This run uses the ASAP7 PDK with modified .lib files. The gates' delay, capacitance and power values were changed, so the results differ from those of the original ASAP7. The other PDK files (.lef, .gds, wire RC) are unchanged.

$ cat config.mk
export PLATFORM = asap7
export DESIGN_NAME = hazard_ctrl
export DESIGN_NICKNAME = d
export VERILOG_FILES = /design/src/rtl/hazard_pkg.sv /design/src/rtl/sat_counter.sv /design/src/rtl/hazard_ctrl.sv
export SDC_FILE = /design/constraint.sdc
export NUM_CORES = 1
export LEC_CHECK = 0
export BUFFER_PORTS_ARGS = -buffer_cell BUFx3_ASAP7_75t_R
export CORE_MARGIN = 1.5
export CORE_UTILIZATION = 45
export CORNER = TC
export CTS_BUF_LIST = BUFx16f_ASAP7_75t_R
export CTS_CLUSTER_SIZE = 20
export DETAILED_ROUTE_END_ITERATION = 10
export PLACE_DENSITY = 0.73
export SETUP_SLACK_MARGIN = 2.0
export SLEW_MARGIN = 20
export SYNTH_ARGS = -nofsm -noshare
export SYNTH_HDL_FRONTEND = slang
export SYNTH_SLANG_ARGS = --single-unit
export TC_NLDM_LIB_FILES = /design/modified/asap7sc7p5t_AO_RVT_TT_nldm_211120.lib /design/modified/asap7sc7p5t_INVBUF_RVT_TT_nldm_220122.lib /design/modified/asap7sc7p5t_OA_RVT_TT_nldm_211120.lib /design/modified/asap7sc7p5t_SIMPLE_RVT_TT_nldm_211120.lib /design/modified/asap7sc7p5t_SEQ_RVT_TT_nldm_220123.lib
$ cat constraint.sdc
# times in ps, capacitances in fF
create_clock -name clock -period 230 [get_ports clock]
set_input_delay 11.5 -clock clock [delete_from_list [all_inputs] [get_ports clock]]
set_output_delay 11.5 -clock clock [all_outputs]
set_load 3 [all_outputs]
$ cat src/rtl/hazard_pkg.sv
// hazard_pkg: forwarding select codes and mul/div sequencer state encoding
package hazard_pkg;
  localparam logic [1:0] FWD_NONE = 2'b00;
  localparam logic [1:0] FWD_WB   = 2'b01;
  localparam logic [1:0] FWD_MEM  = 2'b10;
  typedef enum logic {RUN = 1'b0, MD_WAIT = 1'b1} md_state_e;
endpackage

$ cat src/rtl/sat_counter.sv
// sat_counter: event counter that sticks at all-ones instead of wrapping
module sat_counter #(
  parameter int CNT_W = 32
) (
  input  logic             clock,
  input  logic             reset_n,
  input  logic             inc,
  output logic [CNT_W-1:0] count
);
  always_ff @(posedge clock or negedge reset_n)
    if (!reset_n) count <= '0;
    else if (inc && !(&count)) count <= count + CNT_W'(1);
endmodule

$ cat src/rtl/hazard_ctrl.sv
// hazard_ctrl: stall/flush, mul/div sequencing, stale-fetch discard and EX forwarding
// for the 5-stage core, plus stall-cycle and redirect performance counters.
module hazard_ctrl
  import hazard_pkg::*;
#(
  parameter int CNT_W = 32,
  parameter int REG_W = 5
) (
  input  logic             clock,
  input  logic             reset_n,
  input  logic [REG_W-1:0] Rs1D,
  input  logic [REG_W-1:0] Rs2D,
  input  logic [REG_W-1:0] Rs1E,
  input  logic [REG_W-1:0] Rs2E,
  input  logic [REG_W-1:0] RdE,
  input  logic             LoadE,
  input  logic             MulDivE,
  input  logic             PCSrcE,
  input  logic [REG_W-1:0] RdM,
  input  logic [REG_W-1:0] RdW,
  input  logic             RegWriteM,
  input  logic             RegWriteW,
  input  logic             ImemReadyF,
  input  logic             MdDone,
  output logic             StallF,
  output logic             EnableD,
  output logic             FlushD,
  output logic             FlushE,
  output logic             StallE,
  output logic             FlushM,
  output logic             MdStart,
  output logic [1:0]       ForwardAE,
  output logic [1:0]       ForwardBE,
  output logic [CNT_W-1:0] StallCycles,
  output logic [CNT_W-1:0] FlushCount
);
  md_state_e state_q, state_d;
  logic discard, lw_stall, md_stall, fetch_bubble;

  always_ff @(posedge clock or negedge reset_n)
    if (!reset_n) state_q <= RUN;
    else state_q <= state_d;

  always_comb
    state_d = (state_q == RUN) ? (MulDivE ? MD_WAIT : RUN) : (MdDone ? RUN : MD_WAIT);

  // an access in flight at a redirect still returns; drop that one word
  always_ff @(posedge clock or negedge reset_n)
    if (!reset_n) discard <= 1'b0;
    else discard <= !ImemReadyF && (PCSrcE || discard);

  always_comb begin
    lw_stall     = LoadE && RdE != '0 && (RdE == Rs1D || RdE == Rs2D);
    md_stall     = (state_q == RUN) ? MulDivE : !MdDone;
    fetch_bubble = !ImemReadyF || discard;
    StallF       = (lw_stall || md_stall || !ImemReadyF) && !PCSrcE;
    EnableD      = !(lw_stall || md_stall);
    FlushD       = PCSrcE || (fetch_bubble && EnableD);
    FlushE       = lw_stall || PCSrcE;
    StallE       = md_stall;
    FlushM       = md_stall;
    MdStart      = reset_n && state_q == RUN && MulDivE;
    ForwardAE    = (RegWriteM && RdM != '0 && RdM == Rs1E) ? FWD_MEM :
                   (RegWriteW && RdW != '0 && RdW == Rs1E) ? FWD_WB : FWD_NONE;
    ForwardBE    = (RegWriteM && RdM != '0 && RdM == Rs2E) ? FWD_MEM :
                   (RegWriteW && RdW != '0 && RdW == Rs2E) ? FWD_WB : FWD_NONE;
  end

  sat_counter #(.CNT_W(CNT_W)) u_stall_cnt (
    .clock(clock), .reset_n(reset_n), .inc(!EnableD), .count(StallCycles)
  );

  sat_counter #(.CNT_W(CNT_W)) u_flush_cnt (
    .clock(clock), .reset_n(reset_n), .inc(PCSrcE), .count(FlushCount)
  );
endmodule

$ cat asap7_excerpts/config.mk
# Some lines of asap7/config.mk
# The design's config.mk overrides what is set with ?=.
export DONT_USE_CELLS          = *x1p*_ASAP7* *xp*_ASAP7*
export DONT_USE_CELLS          += SDF* ICG*
export MIN_ROUTING_LAYER       ?= M2
export MIN_CLK_ROUTING_LAYER   ?= M4
export MAX_ROUTING_LAYER       ?= M7
$ cat asap7_excerpts/tech.lef
# Some lines of asap7/lef/asap7_tech_1x_201209.lef
LAYER M1
  TYPE ROUTING ;
  DIRECTION VERTICAL ;
  PITCH 0.036 ;
  WIDTH 0.018 ;
END M1
LAYER M2
  TYPE ROUTING ;
  DIRECTION HORIZONTAL ;
  WIDTH 0.018 ;
  PITCH 0.045 0.036 ;
END M2
LAYER M3
  TYPE ROUTING ;
  DIRECTION VERTICAL ;
  PITCH 0.036 ;
  WIDTH 0.018 ;
END M3
LAYER M4
  TYPE ROUTING ;
  DIRECTION HORIZONTAL ;
  PITCH 0.048 ;
  WIDTH 0.024 ;
END M4
LAYER M5
  TYPE ROUTING ;
  DIRECTION VERTICAL ;
  PITCH 0.048 ;
  WIDTH 0.024 ;
END M5
LAYER M6
  TYPE ROUTING ;
  DIRECTION HORIZONTAL ;
  PITCH 0.064 ;
  WIDTH 0.032 ;
END M6
LAYER M7
  TYPE ROUTING ;
  DIRECTION VERTICAL ;
  PITCH 0.064 ;
  WIDTH 0.032 ;
  TYPE ROUTING ;
  DIRECTION VERTICAL ;
END M7
# Some lines of asap7/lef/asap7sc7p5t_28_R_1x_220121a.lef
SITE asap7sc7p5t
  CLASS CORE ;
  SIZE 0.054 BY 0.270 ;
END asap7sc7p5t
$ cat asap7_excerpts/setRC.tcl
# Some lines of asap7/setRC.tcl
# Resistance in kohm and capacitance in fF, per um of wire. Final timing uses extracted values instead.
set_layer_rc -layer M2 -resistance 4.62311E-02 -capacitance 1.84542E-01
set_layer_rc -layer M3 -resistance 3.63251E-02 -capacitance 1.53955E-01
set_layer_rc -layer M4 -resistance 2.03083E-02 -capacitance 1.89434E-01
set_layer_rc -layer M5 -resistance 1.93005E-02 -capacitance 1.71593E-01
set_layer_rc -layer M6 -resistance 1.18619E-02 -capacitance 1.76146E-01
set_layer_rc -layer M7 -resistance 1.25311E-02 -capacitance 1.47030E-01
set_wire_rc -signal -resistance 3.23151E-02 -capacitance 1.73323E-01
set_wire_rc -clock -resistance 5.13971E-02 -capacitance 1.44549E-01
$ cat asap7_excerpts/modified/cells.lib
/* modified .lib (not the original values) */
/* An excerpt, not the whole library; the values are the modified ones that the flow read. It holds,
   for a selection of cell families, the type with the most total area after synthesis (run 1). It
   also covers part of the worst setup path after synthesis (run 1). Delay tables are given for some
   arcs of that path, cut to the rows and columns near its slews and loads. Where several tables fit
   an arc's edges, the slowest sets its delay; tables that set no delay on this path are left out.
   The other tables are samples, cut to their first index points. All files have the units and
   conditions of the first. Other cells, attributes and tables are omitted. */
/* /design/modified/asap7sc7p5t_AO_RVT_TT_nldm_211120.lib (modified) */
library (asap7sc7p5t_AO_RVT_TT_nldm_211120) {
  delay_model : table_lookup;
  capacitive_load_unit (1,ff);
  leakage_power_unit : "1pW";
  time_unit : "1ps";
  voltage_unit : "1V";
  nom_voltage : 0.7;
  lu_table_template (delay_template_7x7_x1) {
    variable_1 : input_net_transition;
    variable_2 : total_output_net_capacitance;
  }
  cell (AO32x1_ASAP7_75t_R) {
    area : 0.11664;
    pin (Y) {
      direction : output;
      function : "(A1 * A2 * A3) + (B1 * B2)";
      timing () {
        related_pin : "A1";
        timing_sense : positive_unate;
        timing_type : combinational;
        when : "(A2 * A3 * B1 * !B2)";
        cell_rise (delay_template_7x7_x1) {
          index_1 ("5, 10");
          index_2 ("0.72, 1.44");
          values ( \
            "14.5266, 16.9359", \
            "15.3756, 17.8201" \
          );
        }
      }
    }
    pin (A1) {
      direction : input;
      capacitance : 0.422015;
    }
    pin (A2) {
      direction : input;
      capacitance : 0.350172;
    }
    pin (A3) {
      direction : input;
      capacitance : 0.390875;
    }
    pin (B1) {
      direction : input;
      capacitance : 0.372163;
    }
    pin (B2) {
      direction : input;
      capacitance : 0.336952;
    }
  }
  cell (AOI21x1_ASAP7_75t_R) {
    area : 0.11664;
    leakage_power () {
      value : 99.028;
    }
    pin (Y) {
      direction : output;
      function : "(!A1 * !B) + (!A2 * !B)";
    }
    pin (A1) {
      direction : input;
      capacitance : 0.934517;
    }
    pin (A2) {
      direction : input;
      capacitance : 0.809163;
    }
    pin (B) {
      direction : input;
      capacitance : 0.952871;
    }
  }
}
/* /design/modified/asap7sc7p5t_INVBUF_RVT_TT_nldm_220122.lib (modified) */
library (asap7sc7p5t_INVBUF_RVT_TT_nldm_211120) {
  lu_table_template (delay_template_7x7_x1) {
    variable_1 : input_net_transition;
    variable_2 : total_output_net_capacitance;
  }
  power_lut_template (power_template_7x7_x1) {
    variable_1 : input_transition_time;
    variable_2 : total_output_net_capacitance;
  }
  cell (BUFx2_ASAP7_75t_R) {
    area : 0.0729;
    leakage_power () {
      value : 197.818;
    }
    pin (Y) {
      direction : output;
      function : "A";
    }
    pin (A) {
      direction : input;
      capacitance : 0.507565;
    }
  }
  cell (BUFx3_ASAP7_75t_R) {
    area : 0.08748;
    pin (Y) {
      direction : output;
      function : "A";
      timing () {
        related_pin : "A";
        timing_sense : positive_unate;
        timing_type : combinational;
        cell_fall (delay_template_7x7_x1) {
          index_1 ("10, 20");
          index_2 ("1.44, 2.88, 5.76");
          values ( \
            "13.933, 15.6305, 18.4859", \
            "16.7371, 18.4197, 21.2593" \
          );
        }
      }
    }
    pin (A) {
      direction : input;
      capacitance : 0.59811;
    }
  }
  cell (BUFx6f_ASAP7_75t_R) {
    area : 0.1458;
    pin (Y) {
      direction : output;
      function : "A";
      timing () {
        related_pin : "A";
        timing_sense : positive_unate;
        timing_type : combinational;
        cell_rise (delay_template_7x7_x1) {
          index_1 ("10, 20");
          index_2 ("5.76, 11.52");
          values ( \
            "14.3157, 17.5522", \
            "16.8205, 20.0436" \
          );
        }
      }
    }
    pin (A) {
      direction : input;
      capacitance : 1.14273;
    }
  }
  cell (INVx1_ASAP7_75t_R) {
    area : 0.04374;
    leakage_power () {
      value : 62.9253;
    }
    pin (Y) {
      direction : output;
      function : "!A";
      timing () {
        related_pin : "A";
        timing_sense : negative_unate;
        timing_type : combinational;
        cell_rise (delay_template_7x7_x1) {
          index_1 ("5, 10, 20");
          index_2 ("0.72, 1.44, 2.88");
          values ( \
            "4.48965, 6.39681, 10.1241", \
            "5.65458, 7.55034, 11.2534", \
            "7.53558, 9.92459, 13.757" \
          );
        }
      }
      internal_power () {
        related_pin : "A";
        rise_power (power_template_7x7_x1) {
          index_1 ("5, 10");
          index_2 ("0.72, 1.44, 2.88");
          values ( \
            "0.166559, 0.170917, 0.173861", \
            "0.159245, 0.163356, 0.164615" \
          );
        }
      }
    }
    pin (A) {
      direction : input;
      capacitance : 0.557935;
    }
  }
}
/* /design/modified/asap7sc7p5t_OA_RVT_TT_nldm_211120.lib (modified) */
library (asap7sc7p5t_OA_RVT_TT_nldm_211120) {
  lu_table_template (delay_template_7x7_x1) {
    variable_1 : input_net_transition;
    variable_2 : total_output_net_capacitance;
  }
  cell (OAI21x1_ASAP7_75t_R) {
    area : 0.11664;
    leakage_power () {
      value : 103.663;
    }
    pin (Y) {
      direction : output;
      function : "(!A1 * !A2) + (!B)";
      timing () {
        related_pin : "A1";
        timing_sense : negative_unate;
        timing_type : combinational;
        cell_rise (delay_template_7x7_x1) {
          index_1 ("5, 10, 20");
          index_2 ("0.72, 1.44");
          values ( \
            "9.91834, 12.6541", \
            "11.3747, 14.1379", \
            "14.3954, 17.3021" \
          );
        }
      }
    }
    pin (A1) {
      direction : input;
      capacitance : 1.32376;
    }
    pin (A2) {
      direction : input;
      capacitance : 1.13347;
    }
    pin (B) {
      direction : input;
      capacitance : 1.48832;
    }
  }
}
/* /design/modified/asap7sc7p5t_SIMPLE_RVT_TT_nldm_211120.lib (modified) */
library (asap7sc7p5t_SIMPLE_RVT_TT_nldm_211120) {
  lu_table_template (delay_template_7x7_x1) {
    variable_1 : input_net_transition;
    variable_2 : total_output_net_capacitance;
  }
  power_lut_template (power_template_7x7_x1) {
    variable_1 : input_transition_time;
    variable_2 : total_output_net_capacitance;
  }
  cell (AND2x2_ASAP7_75t_R) {
    area : 0.08748;
    leakage_power () {
      value : 128.816;
    }
    pin (Y) {
      direction : output;
      function : "(A * B)";
      timing () {
        related_pin : "A";
        timing_sense : positive_unate;
        timing_type : combinational;
        cell_rise (delay_template_7x7_x1) {
          index_1 ("5, 10, 20");
          index_2 ("1.44, 2.88");
          values ( \
            "17.8557, 21.1482", \
            "18.9687, 22.2513", \
            "21.09, 24.367" \
          );
        }
      }
    }
    pin (A) {
      direction : input;
      capacitance : 0.599324;
    }
    pin (B) {
      direction : input;
      capacitance : 0.652639;
    }
  }
  cell (NAND2x1_ASAP7_75t_R) {
    area : 0.08748;
    leakage_power () {
      value : 76.6378;
    }
    pin (Y) {
      direction : output;
      function : "(!A) + (!B)";
      timing () {
        related_pin : "A";
        timing_sense : negative_unate;
        timing_type : combinational;
        cell_rise (delay_template_7x7_x1) {
          index_1 ("5, 10, 20");
          index_2 ("0.72, 1.44");
          values ( \
            "7.67905, 9.87256", \
            "8.94845, 11.214", \
            "11.6555, 13.8783" \
          );
        }
      }
    }
    pin (A) {
      direction : input;
      capacitance : 1.12881;
    }
    pin (B) {
      direction : input;
      capacitance : 1.12898;
    }
  }
  cell (NOR2x1_ASAP7_75t_R) {
    area : 0.08748;
    leakage_power () {
      value : 92.731;
    }
    pin (Y) {
      direction : output;
      function : "(!A * !B)";
      timing () {
        related_pin : "B";
        timing_sense : negative_unate;
        timing_type : combinational;
        cell_rise (delay_template_7x7_x1) {
          index_1 ("5, 10, 20, 40");
          index_2 ("0.72, 1.44");
          values ( \
            "6.32935, 8.59543", \
            "7.47936, 9.80164", \
            "9.45398, 12.1854", \
            "12.0702, 15.7187" \
          );
        }
      }
    }
    pin (A) {
      direction : input;
      capacitance : 1.19162;
    }
    pin (B) {
      direction : input;
      capacitance : 1.21044;
    }
  }
  cell (OR3x1_ASAP7_75t_R) {
    area : 0.08748;
    leakage_power () {
      value : 88.9079;
    }
    pin (Y) {
      direction : output;
      function : "(A) + (B) + (C)";
      timing () {
        related_pin : "C";
        timing_sense : positive_unate;
        timing_type : combinational;
        cell_rise (delay_template_7x7_x1) {
          index_1 ("10, 20");
          index_2 ("0.72, 1.44, 2.88, 5.76");
          values ( \
            "10.2489, 12.2618, 16.0268, 23.375", \
            "12.258, 14.2427, 18.0016, 25.359" \
          );
        }
      }
    }
    pin (A) {
      direction : input;
      capacitance : 0.757132;
    }
    pin (B) {
      direction : input;
      capacitance : 0.707919;
    }
    pin (C) {
      direction : input;
      capacitance : 0.708285;
    }
  }
  cell (TIEHIx1_ASAP7_75t_R) {
    area : 0.04374;
    leakage_power () {
      value : 0.596246;
    }
    pin (H) {
      direction : output;
      function : "1";
    }
  }
  cell (XNOR2x1_ASAP7_75t_R) {
    area : 0.17496;
    pin (Y) {
      direction : output;
      function : "(A * B) + (!A * !B)";
      timing () {
        related_pin : "B";
        timing_sense : positive_unate;
        timing_type : combinational;
        when : "A";
        cell_rise (delay_template_7x7_x1) {
          index_1 ("10, 20");
          index_2 ("0.72, 1.44, 2.88");
          values ( \
            "18.8701, 20.7819, 24.0488", \
            "21.0025, 22.8689, 26.1456" \
          );
        }
      }
    }
    pin (A) {
      direction : input;
      capacitance : 1.85386;
    }
    pin (B) {
      direction : input;
      capacitance : 1.84995;
    }
  }
  cell (XNOR2x2_ASAP7_75t_R) {
    area : 0.16038;
    leakage_power () {
      value : 210.518;
    }
    pin (Y) {
      direction : output;
      function : "(A * B) + (!A * !B)";
      internal_power () {
        related_pin : "B";
        when : "!A";
        rise_power (power_template_7x7_x1) {
          index_1 ("5, 10, 20");
          index_2 ("1.44, 2.88");
          values ( \
            "0.577835, 0.587084", \
            "0.573164, 0.582029", \
            "0.566284, 0.57515" \
          );
        }
      }
    }
    pin (A) {
      direction : input;
      capacitance : 1.18664;
    }
    pin (B) {
      direction : input;
      capacitance : 1.14722;
    }
  }
}
/* /design/modified/asap7sc7p5t_SEQ_RVT_TT_nldm_220123.lib (modified) */
library (asap7sc7p5t_SEQ_RVT_TT_nldm_220123) {
  lu_table_template (delay_template_7x7) {
    variable_1 : input_net_transition;
    variable_2 : total_output_net_capacitance;
  }
  power_lut_template (passive_power_template_7x1) {
    variable_1 : input_transition_time;
  }
  cell (DFFASRHQNx1_ASAP7_75t_R) {
    area : 0.37908;
    leakage_power () {
      value : 230.844;
    }
    pin (QN) {
      direction : output;
      function : "IQN";
      timing () {
        related_pin : "CLK";
        timing_sense : non_unate;
        timing_type : rising_edge;
        cell_fall (delay_template_7x7) {
          index_1 ("5, 10, 20");
          index_2 ("0.72, 1.44, 2.88");
          values ( \
            "38.1909, 42.4371, 49.0678", \
            "39.4403, 43.6963, 50.3301", \
            "41.8912, 46.1483, 52.7835" \
          );
        }
      }
    }
    pin (CLK) {
      direction : input;
      capacitance : 0.592511;
      internal_power () {
        when : "(!D * !RESETN * !SETN * !QN)";
        rise_power (passive_power_template_7x1) {
          index_1 ("5, 10, 20");
          values ( \
            "0.421882, 0.417291, 0.40958" \
          );
        }
      }
    }
    pin (D) {
      direction : input;
      capacitance : 0.718949;
    }
    pin (RESETN) {
      direction : input;
      capacitance : 0.946931;
    }
    pin (SETN) {
      direction : input;
      capacitance : 1.3817;
    }
    ff (IQN,IQNN) {
      clear : "!SETN";
      clocked_on : "CLK";
      next_state : "!D";
      preset : "!RESETN";
    }
  }
}
# results with the modified .lib
Use of the excerpt's cells after synthesis (run 1)
{"lib_cell": "DFFASRHQNx1", "n": 66, "area_um2": 25.019}
{"lib_cell": "XNOR2x2", "n": 38, "area_um2": 6.094}
{"lib_cell": "XNOR2x1", "n": 24, "area_um2": 4.199}
{"lib_cell": "INVx1", "n": 67, "area_um2": 2.931}
{"lib_cell": "OR3x1", "n": 32, "area_um2": 2.799}
{"lib_cell": "OAI21x1", "n": 12, "area_um2": 1.400}
{"lib_cell": "AND2x2", "n": 13, "area_um2": 1.137}
{"lib_cell": "NOR2x1", "n": 12, "area_um2": 1.050}
{"lib_cell": "NAND2x1", "n": 11, "area_um2": 0.962}
{"lib_cell": "BUFx2", "n": 10, "area_um2": 0.729}
{"lib_cell": "AOI21x1", "n": 4, "area_um2": 0.467}
{"lib_cell": "BUFx6f", "n": 2, "area_um2": 0.292}
{"lib_cell": "AO32x1", "n": 1, "area_um2": 0.117}
{"lib_cell": "BUFx3", "n": 1, "area_um2": 0.087}
{"lib_cell": "TIEHIx1", "n": 1, "area_um2": 0.044}
{"lib_cell": "other types (17)", "n": 84, "area_um2": 10.133}
{"lib_cell": "total", "n": 378, "area_um2": 57.460}

Worst setup path after synthesis (run 1), arc by arc
OpenSTA, ideal clock, no wires.
{"block": "synth_path_start", "kind": "register to register", "launch_clk_at_ps": 0.0}
{"lib_cell": "DFFASRHQNx1", "pins": "CLK to QN", "edges": "rise to fall", "in_slew_ps": 0.0, "load_cap_fF": 0.60, "cell_delay_ps": 36.2, "t_out_ps": 36.2}
{"lib_cell": "BUFx3", "pins": "A to Y", "edges": "fall to fall", "in_slew_ps": 14.7, "load_cap_fF": 5.08, "cell_delay_ps": 19.1, "t_out_ps": 55.3}
{"lib_cell": "OR4x1", "pins": "A to Y", "edges": "fall to fall", "in_slew_ps": 12.2, "load_cap_fF": 2.82, "cell_delay_ps": 27.8, "t_out_ps": 83.1}
{"lib_cell": "OR5x1", "pins": "E to Y", "edges": "fall to fall", "in_slew_ps": 18.1, "load_cap_fF": 2.63, "cell_delay_ps": 37.5, "t_out_ps": 120.6}
{"lib_cell": "NOR2x1", "pins": "B to Y", "edges": "fall to rise", "in_slew_ps": 19.1, "load_cap_fF": 0.42, "cell_delay_ps": 8.1, "t_out_ps": 128.8}
{"lib_cell": "AO32x1", "pins": "A1 to Y", "edges": "rise to rise", "in_slew_ps": 9.2, "load_cap_fF": 1.14, "cell_delay_ps": 16.7, "t_out_ps": 145.4}
{"lib_cell": "BUFx6f", "pins": "A to Y", "edges": "rise to rise", "in_slew_ps": 11.3, "load_cap_fF": 6.22, "cell_delay_ps": 14.9, "t_out_ps": 160.3}
{"lib_cell": "BUFx6f", "pins": "A to Y", "edges": "rise to rise", "in_slew_ps": 10.2, "load_cap_fF": 6.93, "cell_delay_ps": 15.0, "t_out_ps": 175.4}
{"lib_cell": "OR3x1", "pins": "C to Y", "edges": "rise to rise", "in_slew_ps": 11.0, "load_cap_fF": 2.52, "cell_delay_ps": 15.3, "t_out_ps": 190.6}
{"lib_cell": "XNOR2x1", "pins": "B to Y", "edges": "rise to rise", "in_slew_ps": 16.2, "load_cap_fF": 0.72, "cell_delay_ps": 20.2, "t_out_ps": 210.8}
{"block": "synth_path_end", "t_arrival_ps": 210.8, "required_time_ps": 211.6, "setup_slack_ps": 0.8}

# results with the modified .lib
==> metrics, run 1 <==
status complete, but fails checks; failing checks hold timing; Post-synth top cells 67 x INVx1, 66 x DFFASRHQNx1, 38 x XNOR2x2; drt initial violations 87; number of setup violations in the final report 0; Syn. warnings 1; Worst Tran Pin Value 223 ps; CTS tree done; total number of vias 4,271; Avg Cell Area, Syn 0.152 sq um; synth unique cells 32; Fin. Hold Viols 2; First-pass DRT Iterations 2; number of global-route vias before repair 4,124; core area 125 sq um; gpl congestion 0.523; crit start category flop; Area contributors post-synth DFFASRHQNx1 44%, XNOR2x2 11%, XNOR2x1 7.3%; Worst Path Arrival 244 ps; share of cells above drive strength 1 42.1%; area delta synth->final 36.9%; Reg clk slew, reported paths 8 ps; I/O pin cnt 119; number of synthesized register bits 66; CP peak stage delay 47 ps; Vias/cell 6.24; Async SR Flop Fraction 100%; antenna fix cells 0; crit-path most repeated cell OR3x1; most frequent cell after synthesis INVx1; crit path time final 224 ps; Crit. End Element flop; first-pass GRT wire length 2050 microns; worst skew pair latency 35 ps; CTS sink count 66; overall global routing resource usage 7.61%; Antenna Nets Post-Route 0; port bufs 118; Critical Path, Cell by Cell OR3x1 -> OR5x1 -> NOR3x1 -> AO32x1 -> BUFx6f -> OR3x1 -> XNOR2x1; CTS Buf Count 9; cell area power density 24,300 nW/um^2; share of the synthesized area in the top cell type 43.5%; drt wl/cell 1.83 microns; leak pwr 66.8 nW; VDD IR max 18.0 mV; max cap viols 0; Clock Skew 3.14 ps; post-route clock period utilization 97.3%; worst min path class in -> async; DRC 0; sequential area share after synthesis 43.5%; Slowest-stage cell, CP DFFASRHQNx1; detailed placement HPWL 1020 microns; Rel. slew slack 30.2%; Mapped Area 57.5 sq um; global route overflow 0; post-CTS setup buffer count 0; H-tree depth 3; crit-path max FO 19; Die Y-Extent 14.3 microns; Main synth FF type DFFASRHQNx1; Worst Path Required 250 ps; die area 204 sq um; Setup TNS 0 ps; Hold Worst Slack -1.14 ps; layout net count 642; initial cell density of the core 46.0%; count of pins over their slew limit 0; Post-Synthesis Cells 378; post-detailed-routing wire length 1250 microns; Power Total 1.91 mW; # rows 41; Setup Crit Path Kind reg -> reg; largest net degree at the start of global routing 67; Fmax 4.47 GHz; Max Root-Sink Buffers 2; dominant cell type by area after synthesis DFFASRHQNx1; RSZ-0062 raised after global routing yes; root buffer selected by CTS BUFx16f; die width 14.3 microns
==> power by group <==
part	switching (mW)	internal, mW
combinational	0.260	0.366
clock	0.179	0.487
sequential	0.0427	0.577
==> stage by stage <==
step,utilization (%),std cells,worst slack [ps],instance area (sq um)
after floorplan,-,443,2.18,60.3
after global placement,59.9,665,10.1,74.9
after detailed placement,59.9,665,5.93,74.9
after CTS,62.8,684,6.39,78.5
after global routing,63.0,685,0.681,78.7
final,63.0,685,6.13,78.7
==> repair_timing <==
item / in CTS / in global routing
endpoints found under the hold margin: 2 / 7
endpoints found under the setup margin: 0 / 3
hold buffers: 3 / 1
gates resized for setup: 0 / 2
==> routing by layer <==
metal,vias up,global-route usage [%],routed length (microns)
M1,1569,-,-
M7,-,0,0
M4,87,2.45,98
M6,0,0,0
M3,285,15.3,636
M2,2330,15.8,437
M5,0,3.78,81
==> worst paths after layout <==
| check | end | depth (start not counted) | slack, ps | start |
|---|---|---|---|---|
| hold reg to reg | discard | 1 | 41 | discard |
| setup / recovery | u_stall_cnt.count[14] | 7 | 6 | u_stall_cnt.count[8] |
| setup reg to reg | u_stall_cnt.count[14] | 7 | 6 | u_stall_cnt.count[8] |
| min in group clock | state_q | 3 | 4 | MulDivE |
| hold / removal | u_flush_cnt.count[25] | 3 | -1 | reset_n |
| max in group asynchronous | u_flush_cnt.count[22] | 3 | 152 | reset_n |
==> critical path: cells and delay by family (launching register included) <==
kind,cells,cell delay (ps)
simple gates,4,91
xor+xnor,1,21
buf+inv,1,22
compound gates,1,23
flops,1,47
==> cells by family after synthesis <==
family | synth area share [%]
other | 0.0761
XOR/XNOR | 20.7
flip-flops | 43.5
AO/OA/AOI/OAI | 6.39
AND/OR/NAND/NOR | 21.3
buffers and inverters | 7.94
==> cell type report <==
type                            instances  area [sq um]
Tie cell                               66          2.89
Inverter                               67          2.93
Sequential cell                        66          25.0
Timing Repair Buffer                  159          14.1
Fill cell                             604          46.3
Clock buffer                            9          2.89
Multi-Input combinational cell        229          27.9
Tap cell                               82          2.39
Clock inverter                          7         0.554
==> flip-flops by register name, summed over array words and instances, names as in the netlist <==
signal / count
u_stall_cnt.count: 32
discard: 1
u_flush_cnt.count: 32
state_q: 1
==> placed cells by master (no fill, tap or decap), types with 9 or more instances in the layout <==
cell         netlist  routed
OR5x1             11      11
NAND2x1           11      10
NOR2x1            12      12
BUFx16f            0       9
AND2x2            13      13
OR3x1             32      32
TIEHIx1            1      66
DFFASRHQNx1       66      66
OAI21x1           12      12
XNOR2x2           38      38
BUFx3              1     150
XOR2x2             9       9
INVx1             67      67
XNOR2x1           24      24
OR4x1             24      24
Power figures use the tool's default switching activity.
==> run 2, diff against run 1 <==
--- a/config.mk
+++ b/config.mk
@@ -5,7 +5,7 @@
 export SDC_FILE = /design/constraint.sdc
 export NUM_CORES = 1
 export LEC_CHECK = 0
-export BUFFER_PORTS_ARGS = -buffer_cell BUFx3_ASAP7_75t_R
+export BUFFER_PORTS_ARGS = -buffer_cell BUFx2_ASAP7_75t_R
 export CORE_MARGIN = 1.5
 export CORE_UTILIZATION = 45
 export CORNER = TC
# results with the modified .lib
==> run 2 against run 1 <==
Effect of this change: the run now ends clean; design area decreased by 2.0%; sequential cell count unchanged; critical endpoint is now u_stall_cnt.count[8]; highest routed layer unchanged; critical path depth unchanged; critical path type unchanged.
==> metrics, run 2 (synthesis gave the netlist of run 1 again) <==
Hold Path End state_q; Setup TNS 0 ps (unchanged); overall global routing resource usage 7.53% (was 7.61%); most frequent cells in the layout 122 x BUFx2, 68 x INVx1, 66 x DFFASRHQNx1, 66 x TIEHIx1, 38 x XNOR2x2 (was 150 x BUFx3, 67 x INVx1, 66 x DFFASRHQNx1, 66 x TIEHIx1, 38 x XNOR2x2); max cap viols 0 (unchanged); leak pwr 60.6 nW (was 66.8 nW); count of pins over their slew limit 0 (unchanged); detailed placement HPWL 1020 microns (about the same); worst skew pair latency 36 ps (was 35 ps); P_sw 0.464 mW (was 0.482 mW); antenna fix cells 0 (unchanged); Reg clk slew, reported paths 9 ps (was 8 ps); global route overflow 0 (unchanged); Worst Path Required 249 ps (was 250 ps); Fmax 4.51 GHz (was 4.47 GHz); commonest non-fill, non-tap cell in the layout BUFx2 (was BUFx3); status completed (was complete, but fails checks); gpl congestion 0.531 (was 0.523); I/O pin cnt 119 (unchanged); flop2flop setup slack 9 ps (was 6 ps); Rel. slew slack 59.2% (was 30.2%); Antenna Nets Post-Route 0 (unchanged); Crit. End Element flop (unchanged); CP peak stage delay 47 ps (about the same); Worst Tran Pin Value 131 ps (was 223 ps); CP Buf/Inv Count 1 (unchanged); area delta synth->final 34.1% (was 36.9%); root buffer selected by CTS BUFx16f (unchanged); RSZ-0062 raised after global routing yes (unchanged); DRC 0 (unchanged); Slowest-stage cell, CP DFFASRHQNx1 (unchanged); Hold Worst Slack 4.91 ps (was -1.14 ps); Max Root-Sink Buffers 2 (unchanged); Die Y-Extent 14.3 microns (unchanged); combinational fraction of design power 30.6% (was 32.7%); drt initial violations 113 (was 87); first-pass GRT wire length 2020 microns (was 2050 microns); total number of vias 4,245 (was 4,271); P_int 1.43 mW (about the same); crit path time final 221 ps (was 224 ps); crit start category flop (unchanged); DP Worst Slack 3.14 ps (was 5.93 ps); hold path depth 3; R2R cell count 7 (unchanged); largest net degree at the start of global routing 67 (unchanged); crit-path most repeated cell OR5x1 (was OR3x1); Worst Path Arrival 240 ps (was 244 ps); setup ws final 8.51 ps (was 6.13 ps); power share of the clock group 36.7% (was 34.9%); H-tree depth 3 (unchanged); initial cell density of the core 46.0% (unchanged); die area 204 sq um (unchanged); CP top delay family simple AND/OR/NAND/NOR gates (unchanged); CTS tree done (unchanged); Largest regs u_flush_cnt.count x32, u_stall_cnt.count x32 (unchanged); share of cells above drive strength 1 41.8% (was 42.1%); crit-path max FO 17 (was 19); number of global-route vias before repair 4,146 (was 4,124); critical path launch point u_stall_cnt.count[21] (was u_stall_cnt.count[8]); cell area power density 24,600 nW/um^2 (was 24,300 nW/um^2); port bufs 118 (unchanged); core area 125 sq um (unchanged); Vias/cell 6.20 (was 6.24); post-CTS setup buffer count 0 (unchanged); CTS sink count 66 (unchanged); share of power burned in registers 32.7% (was 32.4%); Switching Share 24.5% (was 25.2%); CTS Buf Count 9 (unchanged); VDD IR max 16.7 mV (was 18.0 mV); beginning of the worst hold path MulDivE; post-route clock period utilization 96.3% (was 97.3%); Setup Crit Path Kind reg -> reg (unchanged); drt wl/cell 1.84 microns (was 1.83 microns); Critical Path, Cell by Cell OR4x1 -> OR5x1 -> NOR2x1 -> AO32x1 -> BUFx6f -> OR5x1 -> XNOR2x1 (was OR3x1 -> OR5x1 -> NOR3x1 -> AO32x1 -> BUFx6f -> OR3x1 -> XNOR2x1); Clock Skew 3.45 ps (was 3.14 ps); Reg2Reg Launch Point u_stall_cnt.count[21] (was u_stall_cnt.count[8]); post-detailed-routing wire length 1260 microns (was 1250 microns); # rows 41 (unchanged); Fin. Hold Viols 0 (was 2); number of setup violations in the final report 0 (unchanged); worst min path class in -> reg (was in -> async); layout net count 643 (was 642); die width 14.3 microns (unchanged); reg2reg end u_stall_cnt.count[8] (was u_stall_cnt.count[14]); First-pass DRT Iterations 4 (was 2)
==> run 2: layer usage <==
| layer | global-route usage, % | wire length, microns |
|---|---|---|
| M7 | 0 | 0 |
| M6 | 0 | 0 |
| M5 | 4.03 | 86 |
| M4 | 2.36 | 103 |
| M3 | 15.6 | 648 |
| M2 | 14.8 | 419 |
==> run 2: how the worst max path moves through the flow <==
stage                                 end  slack, ps  depth (start not counted)
detailed placement  u_stall_cnt.count[28]          3                          7
CTS                 u_stall_cnt.count[30]          3                          7
global placement    u_stall_cnt.count[28]          9                          7
global route         u_stall_cnt.count[8]          2                          7
finish               u_stall_cnt.count[8]          9                          7
floorplan           u_flush_cnt.count[22]          2                          7
==> run 2: power groups by stage <==
stage	Sequential (mW)	Clock, mW	Combinational [mW]
floorplan	0.631	0	0.362
global placement	0.624	0	0.576
detailed placement	0.625	0	0.580
CTS	0.620	0.697	0.583
global route	0.623	0.710	0.602
finish	0.619	0.694	0.580
==> run 2: layout make-up <==
class,count,area [sq um]
Sequential cell,66,25.0
Clock buffer,10,3.21
Fill cell,640,47.9
Tap cell,82,2.39
Multi-Input combinational cell,229,27.8
Inverter,67,2.93
Timing Repair Buffer,160,12.5
Clock inverter,5,0.292
Tie cell,66,2.89
==> run 2: timing repair <==
item | 4_1_cts | 5_1_grt
setup endpoints to repair | 0 | 6
endpoints found under the hold margin | 1 | 4
gates resized for setup | 0 | 2
hold buffers | 2 | 2
==> run 2: stage by stage <==
| stage | power (mW) | util (%) | instances | cell area, sq um |
|---|---|---|---|---|
| 2_1_floorplan | 0.993 | - | 443 | 60.3 |
| 3_3_place_gp | 1.20 | 58.6 | 666 | 73.2 |
| 3_5_place_dp | 1.21 | 58.6 | 666 | 73.2 |
| 4_1_cts | 1.90 | 61.5 | 683 | 76.9 |
| 5_1_grt | 1.94 | 61.7 | 685 | 77.1 |
| 6_report | 1.89 | 61.7 | 685 | 77.1 |
==> run 2: worst reg2reg max path, stage by stage (launching register included) <==
cell and delay, ps:
DFFASRHQNx1 47, OR4x1 28, OR5x1 35, NOR2x1 9
AO32x1 21, BUFx6f 20, OR5x1 25, XNOR2x1 21
==> run 3, diff against run 2 <==
--- a/config.mk
+++ b/config.mk
@@ -6,6 +6,7 @@
 export NUM_CORES = 1
 export LEC_CHECK = 0
 export BUFFER_PORTS_ARGS = -buffer_cell BUFx2_ASAP7_75t_R
+export CORE_ASPECT_RATIO = 1.5
 export CORE_MARGIN = 1.5
 export CORE_UTILIZATION = 45
 export CORNER = TC
# results with the modified .lib
==> run 3 against run 2 <==
Effect of this change: design area grew 0.34%; largest cell class unchanged; non-clock buffer count up 1; critical path depth stayed put; clock-buffer cell count is 1 lower; total power shrank 2.8%; setup slack worse by 1.4 ps; the flow now finishes with violations (hold timing); highest routed layer unchanged; fmax is 0.62% lower; critical path type unchanged; register-to-register slack barely moved; die area increased by 0.69%; first-iteration DRC count fell by 33%.
==> metrics, run 3 (synthesis gave the netlist of run 1 again) <==
Antenna Nets Post-Route 0 (unchanged); number of setup violations in the final report 0 (unchanged); Setup Crit Path Kind reg -> reg (unchanged); Die Y-Extent 16.8 microns (was 14.3 microns); die area 206 sq um (was 204 sq um); Largest regs u_flush_cnt.count x32, u_stall_cnt.count x32 (unchanged); initial cell density of the core 46.4% (was 46.0%); Hold Worst Slack -5.16 ps (was 4.91 ps); CTS Buf Count 9 (unchanged); CTS sink count 66 (unchanged); max cap viols 0 (unchanged); gpl congestion 0.542 (was 0.531); Reg clk slew, reported paths 9 ps (about the same); most frequent cells in the layout 120 x BUFx2, 68 x INVx1, 66 x DFFASRHQNx1, 66 x TIEHIx1, 39 x BUFx3 (was 122 x BUFx2, 68 x INVx1, 66 x DFFASRHQNx1, 66 x TIEHIx1, 38 x XNOR2x2); worst skew pair latency 36 ps (about the same); Cell Area, Placed 73.5 sq um (was 73.2 sq um); post-detailed-routing wire length 1220 microns (was 1260 microns); design area 77.3 sq um (was 77.1 sq um); port bufs 118 (unchanged); Rel. slew slack 44.8% (was 59.2%); Setup TNS 0 ps (unchanged); M4 WL post-DR 120 microns (was 103 microns); H-tree depth 3 (unchanged); crit-path max FO 11 (was 17); DRC 0 (unchanged); core area 124 sq um (was 125 sq um); total number of vias 4,205 (was 4,245); detailed placement HPWL 1010 microns (was 1020 microns); worst min path class in -> async (was in -> reg); First-pass DRT Iterations 3 (was 4); antenna fix cells 0 (unchanged); VDD IR max 7.89 mV (was 16.7 mV); number of global-route vias before repair 4,080 (was 4,146); layout net count 644 (was 643); Clock Skew 3.84 ps (was 3.45 ps); Worst Path Arrival 241 ps (was 240 ps); first-pass GRT wire length 1960 microns (was 2020 microns); global route overflow 0 (unchanged); status complete, but fails checks (was completed); largest net degree at the start of global routing 67 (unchanged); Crit. End Element flop (unchanged); leak pwr 59.7 nW (was 60.6 nW); overall global routing resource usage 7.29% (was 7.53%); Worst Tran Pin Value 177 ps (was 131 ps); R2R cell count 7 (unchanged); area delta synth->final 34.6% (was 34.1%); cell area power density 23,800 nW/um^2 (was 24,600 nW/um^2); post-route clock period utilization 96.9% (was 96.3%); die width 12.2 microns (was 14.3 microns); M3 routed WL 626 microns (was 648 microns); RSZ-0062 raised after global routing no (was yes); Worst Path Required 248 ps (was 249 ps); crit start category flop (unchanged); drt wl/cell 1.74 microns (was 1.84 microns); CTS tree done (unchanged); I/O pin cnt 119 (unchanged); share of cells above drive strength 1 42.1% (was 41.8%); Fin. Hold Viols 3 (was 0); Max Root-Sink Buffers 2 (unchanged); count of pins over their slew limit 0 (unchanged); Fmax 4.49 GHz (was 4.51 GHz); drt initial violations 76 (was 113); # rows 50 (was 41); DRT M2 WL 393 microns (was 419 microns); crit path time final 223 ps (was 221 ps); Vias/cell 5.97 (was 6.20); commonest non-fill, non-tap cell in the layout BUFx2 (unchanged); failing checks hold timing; root buffer selected by CTS BUFx16f (unchanged)
## run 3: area by class of cell
class / count / area [sq um]
clock buffer: 9 / 2.89
clock inverter: 6 / 0.394
fill: 673 / 46.6
inverter: 67 / 2.93
multi-input combinational: 229 / 27.8
sequential: 66 / 25.0
tap: 100 / 2.92
tie: 66 / 2.89
timing repair buffer: 161 / 12.5
## run 3: timing repair
action	CTS	global route
setup endpoints to repair	1	7
pin swaps	0	1
gates resized for setup	1	0
setup buffers	0	4
hold buffers	2	0
hold endpoints to repair	1	0
## run 3: path summary, 6_finish.rpt
| path | from | end | slack (ps) |
|---|---|---|---|
| hold reg to reg | discard | discard | 40 |
| max in group asynchronous | reset_n | u_stall_cnt.count[22] | 175 |
| setup reg to reg | u_stall_cnt.count[21] | u_stall_cnt.count[28] | 7 |
| setup / recovery | u_stall_cnt.count[21] | u_stall_cnt.count[28] | 7 |
| min in group clock | MdDone | state_q | 2 |
| hold / removal | reset_n | u_flush_cnt.count[20] | -5 |
## run 3: worst max-delay path: stages, from the launching register on
cell and delay, ps:
DFFASRHQNx1 47, OR4x1 29, OR5x1 35, NOR2x1 9, AO32x1 19, BUFx3 23, OR3x1 20, XNOR2x1 22
## run 3: metal layers
layer	global-route usage (%)	up-vias	part of all wire [%]
M1	-	1574	-
M2	14.2	2280	32
M3	15.0	275	51
M4	3.01	76	9.8
M5	3.41	0	6.8
M6	0	0	0
M7	0	-	0
## run 3: stage by stage
step	std cells	hold WS, ps	setup slack, ps	util, %	power [mW]
final	704	-5.16	7.13	62.4	1.84
after global routing	704	0.856	1.93	62.4	1.88
after CTS	700	1.20	6.74	62.1	1.85
after detailed placement	683	23.8	2.70	59.3	1.20
after global placement	683	23.0	6.19	59.3	1.20
after floorplan	443	-3.95	2.18	-	0.993
## run 3: power by group
group          leakage [nW]  switching (mW)  total, mW  internal [mW]
clock                  7.15           0.165      0.645          0.480
combinational          43.1           0.255      0.575          0.320
sequential             9.46          0.0417      0.619          0.577
total                  59.7           0.462       1.84           1.38
